File: src/rtl/datapath_ctrl_if.sv
// Control bundle between the instruction/sequencer block and the 16-bit datapath.
// master = controller side, slave = datapath/stimulus side.
interface datapath_ctrl_if #(parameter int DATA_W = 16);
  logic [DATA_W-1:0] in_ir;
  logic              load_ir;
  logic              s;
  logic              w;
  logic              illegal;
  logic [DATA_W-1:0] datapath_in;
  logic              vsel;
  logic [2:0]        writenum;
  logic              write;
  logic [2:0]        readnum;
  logic              loada;
  logic              loadb;
  logic              loadc;
  logic              loads;
  logic [1:0]        shift;
  logic              asel;
  logic              bsel;
  logic [1:0]        ALUop;

  modport master (
    input  in_ir, load_ir, s,
    output w, illegal, datapath_in, vsel, writenum, write, readnum,
           loada, loadb, loadc, loads, shift, asel, bsel, ALUop
  );

  modport slave (
    output in_ir, load_ir, s,
    input  w, illegal, datapath_in, vsel, writenum, write, readnum,
           loada, loadb, loadc, loads, shift, asel, bsel, ALUop
  );
endinterface

File: src/rtl/datapath_ctrl.sv
// Instruction register plus Moore sequencer driving the 16-bit datapath controls.
// Define CTRL_ILLEGAL_TRAP_EN to trap undefined opcodes in HALT until reset.
module datapath_ctrl #(
  parameter int DATA_W = 16
) (
  input  logic             clk,
  input  logic             reset,
  datapath_ctrl_if.master  bus
);

  typedef enum logic [2:0] {
    S_WAIT      = 3'd0,
    S_DECODE    = 3'd1,
    S_WRITE_IMM = 3'd2,
    S_GET_A     = 3'd3,
    S_GET_B     = 3'd4,
    S_COMPUTE   = 3'd5,
    S_WRITE_REG = 3'd6,
    S_HALT      = 3'd7
  } state_t;

  state_t            state_q, state_d;
  logic [DATA_W-1:0] ir_q, ir_d;

  logic [2:0] opcode;
  logic [1:0] op;
  logic [2:0] rn, rd, rm;
  logic [1:0] sh;
  logic       is_mov_imm, is_mov_reg, is_mvn, is_add, is_cmp, is_and, is_legal;

  always_comb begin
    opcode     = ir_q[15:13];
    op         = ir_q[12:11];
    rn         = ir_q[10:8];
    rd         = ir_q[7:5];
    sh         = ir_q[4:3];
    rm         = ir_q[2:0];
    is_mov_imm = (opcode == 3'b110) && (op == 2'b10);
    is_mov_reg = (opcode == 3'b110) && (op == 2'b00);
    is_mvn     = (opcode == 3'b101) && (op == 2'b11);
    is_add     = (opcode == 3'b101) && (op == 2'b00);
    is_cmp     = (opcode == 3'b101) && (op == 2'b01);
    is_and     = (opcode == 3'b101) && (op == 2'b10);
    is_legal   = is_mov_imm | is_mov_reg | is_mvn | is_add | is_cmp | is_and;
  end

  always_ff @(posedge clk) begin
    if (reset) begin
      state_q <= S_WAIT;
      ir_q    <= '0;
    end else begin
      state_q <= state_d;
      ir_q    <= ir_d;
    end
  end

  // IR is only writable while idle so an instruction in flight never changes under us
  always_comb begin
    state_d = state_q;
    ir_d    = ir_q;
    case (state_q)
      S_WAIT: begin
        if (bus.load_ir) ir_d = bus.in_ir;
        if (bus.s)       state_d = S_DECODE;
      end
      S_DECODE: begin
        if (is_mov_imm)                  state_d = S_WRITE_IMM;
        else if (is_mov_reg || is_mvn)   state_d = S_GET_B;
        else if (is_add || is_cmp || is_and) state_d = S_GET_A;
        else begin
`ifdef CTRL_ILLEGAL_TRAP_EN
          state_d = S_HALT;
`else
          state_d = S_WAIT;
`endif
        end
      end
      S_WRITE_IMM: state_d = S_WAIT;
      S_GET_A:     state_d = S_GET_B;
      S_GET_B:     state_d = S_COMPUTE;
      S_COMPUTE:   state_d = is_cmp ? S_WAIT : S_WRITE_REG;
      S_WRITE_REG: state_d = S_WAIT;
      S_HALT:      state_d = S_HALT;
      default:     state_d = S_WAIT;
    endcase
  end

  logic       w, illegal, vsel, write, loada, loadb, loadc, loads, asel, bsel;
  logic [2:0] writenum, readnum;
  logic [1:0] shift, alu_op;

  always_comb begin
    w        = 1'b0;
    illegal  = 1'b0;
    vsel     = 1'b0;
    write    = 1'b0;
    loada    = 1'b0;
    loadb    = 1'b0;
    loadc    = 1'b0;
    loads    = 1'b0;
    asel     = 1'b0;
    bsel     = 1'b0;
    writenum = 3'd0;
    readnum  = 3'd0;
    shift    = 2'b00;
    alu_op   = 2'b00;
    case (state_q)
      S_WAIT:   w = 1'b1;
      S_DECODE: illegal = ~is_legal;
      S_WRITE_IMM: begin
        vsel     = 1'b1;
        write    = 1'b1;
        writenum = rn;
      end
      S_GET_A: begin
        readnum = rn;
        loada   = 1'b1;
      end
      S_GET_B: begin
        readnum = rm;
        loadb   = 1'b1;
        shift   = sh;
      end
      S_COMPUTE: begin
        shift = sh;
        if (is_cmp) begin
          alu_op = 2'b01;
          loads  = 1'b1;
        end else begin
          loadc = 1'b1;
          if (is_mov_reg) asel = 1'b1;
          if (is_mvn)     alu_op = 2'b11;
          if (is_and)     alu_op = 2'b10;
        end
      end
      S_WRITE_REG: begin
        write    = 1'b1;
        writenum = rd;
      end
      S_HALT:  illegal = 1'b1;
      default: ;
    endcase
  end

  assign bus.w           = w;
  assign bus.illegal     = illegal;
  assign bus.datapath_in = {{(DATA_W-8){ir_q[7]}}, ir_q[7:0]};
  assign bus.vsel        = vsel;
  assign bus.writenum    = writenum;
  assign bus.write       = write;
  assign bus.readnum     = readnum;
  assign bus.loada       = loada;
  assign bus.loadb       = loadb;
  assign bus.loadc       = loadc;
  assign bus.loads       = loads;
  assign bus.shift       = shift;
  assign bus.asel        = asel;
  assign bus.bsel        = bsel;
  assign bus.ALUop       = alu_op;

endmodule

File: src/flat_wrapper.sv
// flat-port wrapper written by rule: the top's interface ports become plain ports
module datapath_ctrl_flat 
#(
  parameter int DATA_W = 16
)
  (clk, reset, bus_in_ir, bus_load_ir, bus_s, bus_w, bus_illegal, bus_datapath_in, bus_vsel, bus_writenum, bus_write, bus_readnum, bus_loada, bus_loadb, bus_loadc, bus_loads, bus_shift, bus_asel, bus_bsel, bus_ALUop);
  datapath_ctrl_if #(.DATA_W(DATA_W)) bus_i ();
  input  logic clk;
  input  logic reset;
  input wire logic [$bits(bus_i.in_ir)-1:0] bus_in_ir;
  input wire logic [$bits(bus_i.load_ir)-1:0] bus_load_ir;
  input wire logic [$bits(bus_i.s)-1:0] bus_s;
  output wire logic [$bits(bus_i.w)-1:0] bus_w;
  output wire logic [$bits(bus_i.illegal)-1:0] bus_illegal;
  output wire logic [$bits(bus_i.datapath_in)-1:0] bus_datapath_in;
  output wire logic [$bits(bus_i.vsel)-1:0] bus_vsel;
  output wire logic [$bits(bus_i.writenum)-1:0] bus_writenum;
  output wire logic [$bits(bus_i.write)-1:0] bus_write;
  output wire logic [$bits(bus_i.readnum)-1:0] bus_readnum;
  output wire logic [$bits(bus_i.loada)-1:0] bus_loada;
  output wire logic [$bits(bus_i.loadb)-1:0] bus_loadb;
  output wire logic [$bits(bus_i.loadc)-1:0] bus_loadc;
  output wire logic [$bits(bus_i.loads)-1:0] bus_loads;
  output wire logic [$bits(bus_i.shift)-1:0] bus_shift;
  output wire logic [$bits(bus_i.asel)-1:0] bus_asel;
  output wire logic [$bits(bus_i.bsel)-1:0] bus_bsel;
  output wire logic [$bits(bus_i.ALUop)-1:0] bus_ALUop;
  assign bus_i.in_ir = bus_in_ir;
  assign bus_i.load_ir = bus_load_ir;
  assign bus_i.s = bus_s;
  assign bus_w = bus_i.w;
  assign bus_illegal = bus_i.illegal;
  assign bus_datapath_in = bus_i.datapath_in;
  assign bus_vsel = bus_i.vsel;
  assign bus_writenum = bus_i.writenum;
  assign bus_write = bus_i.write;
  assign bus_readnum = bus_i.readnum;
  assign bus_loada = bus_i.loada;
  assign bus_loadb = bus_i.loadb;
  assign bus_loadc = bus_i.loadc;
  assign bus_loads = bus_i.loads;
  assign bus_shift = bus_i.shift;
  assign bus_asel = bus_i.asel;
  assign bus_bsel = bus_i.bsel;
  assign bus_ALUop = bus_i.ALUop;
  datapath_ctrl #(.DATA_W(DATA_W)) u_core (.clk(clk), .reset(reset), .bus(bus_i));
endmodule
File: config.mk
export PLATFORM = ihp-sg13g2
export DESIGN_NAME = datapath_ctrl_flat
export DESIGN_NICKNAME = d
export VERILOG_FILES = /design/src/rtl/datapath_ctrl_if.sv /design/src/rtl/datapath_ctrl.sv /design/src/flat_wrapper.sv
export SDC_FILE = /design/constraint.sdc
export NUM_CORES = 1
export LEC_CHECK = 0
export BUFFER_PORTS_ARGS = -buffer_cell sg13g2_buf_4
export CAP_MARGIN = 30
export CORE_UTILIZATION = 31
export DETAILED_ROUTE_END_ITERATION = 8
export HOLD_SLACK_MARGIN = 0.02
export PLACE_DENSITY = 0.65
export SYNTH_ARGS = -nofsm -noshare
export SYNTH_HDL_FRONTEND = slang
export SYNTH_SLANG_ARGS = --single-unit
File: constraint.sdc
create_clock -name clk -period 1.27 [get_ports clk]
set_input_delay 0 -clock clk [delete_from_list [all_inputs] [get_ports clk]]
set_output_delay 0 -clock clk [all_outputs]
set_load 0.02 [all_outputs]
==> results of run 1 <==
## routing by layer
layer   wire length (um)  global-route usage, %  vias up
Metal5                 0                      0        -
Metal4               211                  0.386        0
Metal3              2200                   7.93       17
Metal2              2980                   13.4      511
Metal1                 -                      -      670
## cell families (layout without fill, tap and decap cells)
kind of cell	after synthesis	count (layout)	synth area share [%]
AND/OR/NAND/NOR	74	74	27.9
buffers and inverters	34	97	15.1
AO/OA/AOI/OAI	33	33	16.3
flip-flops	19	19	40.0
other	2	20	0.624
## Yosys cell counts, drive strengths merged
| library cell | count |
|---|---|
| nand2b | 6 |
| nor2 | 5 |
| a22oi | 4 |
| a21o | 2 |
| a221oi | 2 |
| nand2 | 40 |
| dfrbpq | 19 |
| nand4 | 1 |
| tiehi | 1 |
| nor3 | 5 |
| a21oi | 22 |
| buf | 26 |
| nor4 | 1 |
| tielo | 1 |
| o21ai | 3 |
| or4 | 1 |
| inv | 8 |
| nor2b | 5 |
| and2 | 6 |
| nand3 | 4 |
## worst paths after layout
kind                            slack (ns)               from              end  depth (start not counted)
worst max-delay path                  0.10  u_core.state_q[0]  u_core.ir_q[11]                          5
worst min register to register        0.32     u_core.ir_q[4]   u_core.ir_q[4]                          2
worst max register to register        0.10  u_core.state_q[0]  u_core.ir_q[11]                          5
worst min-delay path                  0.12        bus_load_ir  u_core.ir_q[14]                          4
## power groups by stage
| stage | clock network (mW) | logic (mW) | registers [mW] |
|---|---|---|---|
| finish | 0.280 | 0.220 | 0.865 |
| global route | 0.312 | 0.240 | 0.868 |
| CTS | 0.287 | 0.222 | 0.865 |
| detailed placement | 0 | 0.186 | 0.874 |
| global placement | 0 | 0.184 | 0.874 |
| floorplan | 0 | 0.122 | 0.866 |
## layout make-up
class | count | area (um^2)
Multi-Input combinational cell | 107 | 1030
Clock buffer | 5 | 72.6
Clock inverter | 1 | 5.44
Timing Repair Buffer | 83 | 1160
Tie cell | 20 | 145
Inverter | 8 | 43.5
Sequential cell | 19 | 931
Fill cell | 431 | 3760
## stage by stage
stage	setup slack (ns)	cells	power (mW)
finish	0.105	243	1.36
CTS	0.0975	243	1.37
floorplan	0.269	180	0.988
detailed placement	0.252	219	1.06
global placement	0.322	219	1.06
global route	0.0194	243	1.42
## registers in the layout, summed over array words and instances (netlist names)
name	count
u_core.state_q	3
u_core.ir_q	16
## tightest hold or removal path, cell delays in order
cell and delay [ns]:
sg13g2_buf_4 0.07, sg13g2_nand2_2 0.09, sg13g2_nand2_1 0.07, sg13g2_a21oi_2 0.05
## repair_timing
item                       CTS  global route
setup endpoints to repair    0             1
gates resized for setup      0             1
setup buffers                0             0
hold buffers                18             0
hold endpoints to repair    17             0
==> results summary, run 1 <==
The flow ran to the end, and the final reports show no timing, DRC or antenna violations. The die span in x is 122 um. Cells fill a little under half of the core in the end.

The area added between synthesis and finish is 45.6%. The number of DRC markers in iteration 0 is 93. The number of global-route vias before repair came out at 1268. The quantity of I/O buffers inserted on ports came out at between 50 and 60.

The largest fanout on the critical path is 5. The share of the synthesized area in the top cell type is 40.0%. The internal power component came out at 1.11 mW.

The aggregate negative setup slack is 0 ns. The pin count of the biggest net entering global routing is 9. Per report_power, the combinational group accounts for between 15 and 20% of the total. The via total after detailed routing came out at 1198. The share of total power in the clock network came out at about a fifth. The maximum root-to-sink buffer count came out at 2. The cell count after synthesis came out at between 150 and 200. For the finished layout, the period the worst path requires is 1.17 ns. The initial antenna violation count is 0. The worst slew margin relative to its limit came out at 91.1%. A synthesized cell averages roughly 14 um^2. Setup repair after global routing left no endpoint under its margin. The number of synthesized register bits came out at 19. The clock slew seen by the registers of the worst setup and hold paths came out at 0.04 ns. The count of TritonRoute iterations in the first routing pass is 4. Of all cell types, the one taking the most synthesized area is sg13g2_dfrbpq_1. The longest individual stage delay on the worst path came out at 0.36 ns. The number of hold violations in the final report came to 0. The data arrival time at the worst-slack endpoint is 1.24 ns. The worst setup path is captured at a flip-flop.

Ranked by total cell area, the synthesized netlist is headed by sg13g2_dfrbpq_1 (40%), sg13g2_nand2_1 (9.0%), sg13g2_a21oi_2 (6.2%). Net switching is between 10% and 20% of the power. The transition at the pin with the smallest max-transition slack is 0.224 ns.

After legalization and detailed placement, the total HPWL measured ~4300 um. Clock latency on the worst-skew pair, taken at its later pin, is approximately 0.19 ns. Across all hold checks on the routed design, the worst slack comes to 0.121 ns. The initialized floorplan defines 22 standard-cell rows. The detailed-route wire length per cell came out at 22.2 um. The yosys synthesis warning count is 1.

The final-report setup violation count came out at 0. The net count of the finished layout is around 260. The number of max-fanout violations in the final report is 0.

Summing every instance area after synthesis gives 2330 um^2. The wire length of the first global-routing pass came out at 8270 um. TritonCTS built the clock tree. The number of primary I/O pins came out at 56.

The final critical-path share of the clock period is between 90% and 100%. The total count of max-transition violations in the final report is 0. The clock sink total is 19. The tap cell instance count came out at 0. The floorplan step defined a die boundary enclosing approximately 15000 um^2.

After synthesis, the netlist uses 28 different library cells. The worst setup path is of the reg -> reg kind. The worst-case vdd ir drop came out at 3.01 mV. From bottom edge to top edge, the die measures between 100 and 150 um. The core region is 7150 um^2.

The routed wire length is about 5400 um. The number of nets with antenna violations after routing came out at 0. The effective utilization at floorplan came out at ~33%. The switching power of the nets came out at 0.254 mW. The sort of element at the start of the critical path is a flip-flop.

The antenna diode count is 0. The data required time at the worst endpoint is ~1.3 ns. The static leakage power is 260 nW.

In the layout the commonest cells are sg13g2_buf_4 (59), sg13g2_nand2_1 (29), sg13g2_dfrbpq_1 (19), sg13g2_tiehi (19), sg13g2_dlygate4sd3_1 (18). Timing would allow up to ~0.86 GHz. The share of synthesized area occupied by flip-flops and latches came out at 40.0%. The cell family contributing the most delay on the critical path is simple AND/OR/NAND/NOR gates. The critical path goes through nor3_2 -> and2_1 -> nand2_2 -> a21oi_2 -> dlygate4sd3_1. The weighted congestion reported at the end of routability-driven placement is 0.567. The clock buffer count from CTS is 5.

In the routed layout, each cell is associated on average with a via count of 4.93. The CTS root buffer is sg13g2_buf_4. The post-place instance area came out at 3010 um^2. The cell with the largest stage delay on the worst path is sg13g2_dlygate4sd3_1. The number of remaining DRC errors is 0. The total power divided by cell area is 403 nW/um^2. The post-route clock skew came out at 0.00147 ns. The total buffers and inverters traversed by the critical path is 1. The count of max-cap constraint violations is 0. The worst min-delay path class is in -> reg. The library cell used most frequently in the layout, excluding fill and tap cells, is sg13g2_buf_4.

The depth of the CTS H-tree came out at 2. The residual overflow from global routing is 0. The sequential cell fraction of total power is 63.4%.

The global-route usage over all layers came out at 5.25%. The area of all placed cells without fillers is between 3000 and 4000 um^2. In the final layout, the share of cells above drive strength 1 is 34.6%.
Note: power is estimated with default switching activity, not from simulation.
==> run 2, diff against run 1 <==
--- a/config.mk
+++ b/config.mk
@@ -5,12 +5,13 @@
 export SDC_FILE = /design/constraint.sdc
 export NUM_CORES = 1
 export LEC_CHECK = 0
+export ABC_AREA = 1
 export BUFFER_PORTS_ARGS = -buffer_cell sg13g2_buf_4
 export CAP_MARGIN = 30
 export CORE_UTILIZATION = 31
 export DETAILED_ROUTE_END_ITERATION = 8
 export HOLD_SLACK_MARGIN = 0.02
-export PLACE_DENSITY = 0.65
+export PLACE_DENSITY = 0.66
 export SYNTH_ARGS = -nofsm -noshare
 export SYNTH_HDL_FRONTEND = slang
 export SYNTH_SLANG_ARGS = --single-unit
==> run 2 against run 1 <==
Compared with the run above: utilization grew 0.80 points; highest routed layer is now Metal5; sequential share of layout area increased by 2.7 points; worst setup slack improved by 0.046 ns; synthesized cell count decreased by 4.3%; global-route usage fell by 0.29 points; non-clock buffer count shrank 11; count of clock-buffer cells in the layout unchanged; cell area fell by 8.9%; worst hold slack got worse by 0.096 ns; power is 3.4% higher; critical path depth grew 1.
==> results summary, run 2 <==
The wire length of the first global-routing pass came out at 7390 um (-11%). The synthesized instance count is 155 (-4.3%). The worst slew margin relative to its limit is 93.0% (+1.9 points). The flow ran to the end, and the final reports show no timing, DRC or antenna violations. The routed wire length is 4660 um (-14%). In the post-synthesis netlist, the cell with the most instances is sg13g2_inv_1. The final-report setup violation count is 0 (unchanged). The number of remaining DRC errors was 0 (unchanged). The number of hold violations in the final report is 0 (unchanged). The largest fanout on the critical path was 6 (+1). The worst setup path is launched from a flip-flop. The initial antenna violation count came to 0 (unchanged).

The number of nets with antenna violations after routing came out at 0 (unchanged). Traced cell by cell, the critical path runs through buf_2 -> inv_1 -> nor2_1 -> nand2_1 -> o21ai_1 -> buf_4. The TritonCTS clock tree is done.

The worst hold path begins at bus_in_ir[5]. The number of distinct library cell variants in the gate-level netlist after synthesis came out at 18 (-36%). By startpoint and endpoint, the worst setup path is classified as reg -> out.

The residual overflow from global routing came out at 0 (unchanged). The static leakage power is 227 nW (-13%). The critical path starts at u_core.state_q[1].

Relative to the synthesized area, the layout overhead comes to 51.6%. The maximum root-to-sink buffer count is 2 (unchanged). In the final layout, the registers with the most flip-flops are u_core.ir_q: 16 flops, u_core.state_q: 3 flops. The average size of a mapped cell came out at 13.1 um^2 (-8.5%).

The global-route usage over all layers is 4.96% (-0.29 points). Among all stages on the critical path, the largest delay is contributed by sg13g2_dfrbpq_1. The number of synthesized register bits came out at 19 (unchanged).

The total power divided by cell area came out at 457 nW/um^2 (+14%). The number of DRC markers in iteration 0 is 38 (-59%). The worst setup slack after layout came out at 0.151 ns (+0.0461 ns). In the layout the commonest cells are sg13g2_buf_4 (59), sg13g2_inv_1 (26), sg13g2_o21ai_1 (22), sg13g2_tiehi (19). The yosys synthesis warning count is 1 (unchanged).

The number of instances in the placed design is 213 (-2.7%). The aggregate negative setup slack came to 0 ns (unchanged). The post-place instance area came to 2820 um^2 (-6.5%). The clock sink total is 19 (unchanged). The leading area contributor after synthesis is sg13g2_dfrbpq_1. The fraction of the mapped netlist area in compound gates came out at 17.8% (+1.5 points). The tap cell instance count came out at 0 (unchanged). The number of non-filler instances in the completed layout came out at 229 (-5.8%). Grouping stages by cell kind, the critical path spends the most delay in buffers and inverters.

The share of layout cells above drive strength 1 is 30.1% (-4.4 points). The detailed-route wire length per cell is 20.4 um (-8.3%). The antenna diode count is 0 (unchanged). The post-synthesis instance area came to 2040 um^2 (-12%). The effective utilization at floorplan is 31.8% (-0.75 points).

The longest individual stage delay on the worst path is 0.21 ns (-0.15 ns). The final cell utilization of the core came to 48.2% (+0.80 points). The die span in x came out at 116 um (-4.6%). The library cell used most frequently in the layout, excluding fill and tap cells, is sg13g2_buf_4. The worst-case vdd ir drop came out at 2.44 mV (-19%). The number of flip-flops under the largest register name came out at 16 (unchanged). The final-layout worst hold slack is 0.0243 ns (-0.0963 ns).

CTS placed an instance of sg13g2_buf_4 at the clock tree root. The clock slew seen by the registers of the worst setup and hold paths is 0.04 ns (about the same). The final total power is 1.41 mW (+3.4%). The mux contribution to synthesized area came out at 0% (unchanged).

The via total after detailed routing is 1131 (-5.6%). The quantity of I/O buffers inserted on ports came out at 54 (unchanged). By area, the combinational part of the netlist is dominated by simple AND/OR/NAND/NOR gates. The number of max-fanout violations in the final report came out at 0 (unchanged). The total count of max-transition violations in the final report is 0 (unchanged). The source of the worst register-to-register timing path is u_core.state_q[0]. The share of the synthesized netlist area taken by xor and xnor gates is 0% (unchanged).

The site row count came out at 21 (-4.5%). The count of TritonRoute iterations in the first routing pass is 4 (unchanged). The path class of the tightest hold or removal check is in -> reg. Counting instances in the post-synthesis netlist gives the leading cell types as sg13g2_inv_1 (26), sg13g2_o21ai_1 (22), sg13g2_dfrbpq_1 (19). The post-route clock skew was 0.00358 ns (+0.00211 ns). The final critical-path share of the clock period is 88.1% (-3.6 points). The depth of the CTS H-tree came to 2 (unchanged). The clock buffer count from CTS is 5 (unchanged). The number of global-route vias before repair came out at 1185 (-6.5%). The via density per instance is 4.94 (+0.18%). The total buffers and inverters traversed by the critical path is 3 (+2). Among all flip-flop cells after synthesis, the most frequent one is sg13g2_dfrbpq_1. The share of synthesized area occupied by flip-flops and latches came out at 45.7% (+5.7 points).

Ranked by flip-flop count, first place goes to u_core.ir_q. Setup repair after global routing left no endpoint under its margin. The number of primary I/O pins is 56 (unchanged). The total number of nets in the final design is 250 (-5.3%). The data required time at the worst endpoint came out at 1.27 ns (-0.07 ns). The count of max-cap constraint violations came to 0 (unchanged).

STA classifies the critical path endpoint as an output port. The area of the placeable core came out at 6400 um^2 (-10%). The weighted congestion reported at the end of routability-driven placement came to 0.509 (-10%). The post-place setup slack came out at 0.225 ns (-0.0267 ns). The data arrival time at the worst-slack endpoint is 1.12 ns (-0.12 ns). The clock network latency to the later pin of the worst-skew pair came out at 0.19 ns (about the same).

The shortest clock period the worst path allows after layout is 1.12 ns (-0.0461 ns). After synthesis, the cell types taking the most area are sg13g2_dfrbpq_1 (46%), sg13g2_o21ai_1 (9.8%), sg13g2_a21oi_1 (8.0%). The height of the die is 116 um (-4.6%). The share of the synthesized area in the top cell type was 45.7% (+5.7 points). The fmax came out at 0.893 GHz (+4.1%). The pin count of the biggest net entering global routing is 9 (unchanged). The area share of and/or/nand/nor cells after synthesis is 19.3% (-8.6 points). The area of all placed cells without fillers came out at 3090 um^2 (-8.9%). The die area came out at 13500 um^2 (-9.0%). The transition at the pin with the smallest max-transition slack is 0.177 ns (-0.0476 ns).

The post-detailed-placement half-perimeter wirelength came out at 3850 um (-10%).
## run 2: final timing paths
check                    end  slack (ns)  depth (start not counted)
max          bus_writenum[0]        0.15                          6
min           u_core.ir_q[5]        0.02                          3
max reg2reg  u_core.ir_q[12]        0.20                          5
min reg2reg   u_core.ir_q[8]        0.31                          2
## run 2: cell type report
cell class	count	area, um^2
clock buffer	5	72.6
clock inverter	1	5.44
fill	395	3310
inverter	26	143
multi-input combinational	86	778
sequential	19	933
tie	20	145
timing repair buffer	72	1010
## run 2: timing repair
item,CTS,global route
setup buffers,0,0
endpoints found under the hold margin,9,1
hold buffers,9,1
endpoints found under the setup margin,0,6
resized for setup,0,6
## run 2: worst register-to-register path: cells and delay by family, from the launching register on
family / cells / stage delay (ns)
simple gates: 2 / 0.34
buf+inv: 2 / 0.27
compound gates: 1 / 0.08
flops: 1 / 0.26
## run 2: cells by family (layout without fill, tap and decap cells)
| group | after synthesis | in the layout |
|---|---|---|
| AO/OA/AOI/OAI | 40 | 40 |
| buffers and inverters | 48 | 104 |
| flip-flops | 19 | 19 |
| other | 2 | 20 |
| AND/OR/NAND/NOR | 46 | 46 |
## run 2: power breakdown
part | switching, mW | internal (mW)
sequential | 0.0222 | 0.869
clock | 0.127 | 0.147
combinational | 0.125 | 0.122
## run 2: per-layer routing
| metal | wire, um | share of wire (%) | track usage, % |
|---|---|---|---|
| Metal2 | 2670 | 57 | 13.5 |
| Metal3 | 1840 | 39 | 7.20 |
| Metal5 | 4 | 0.086 | 0 |
| Metal4 | 152 | 3.3 | 0 |
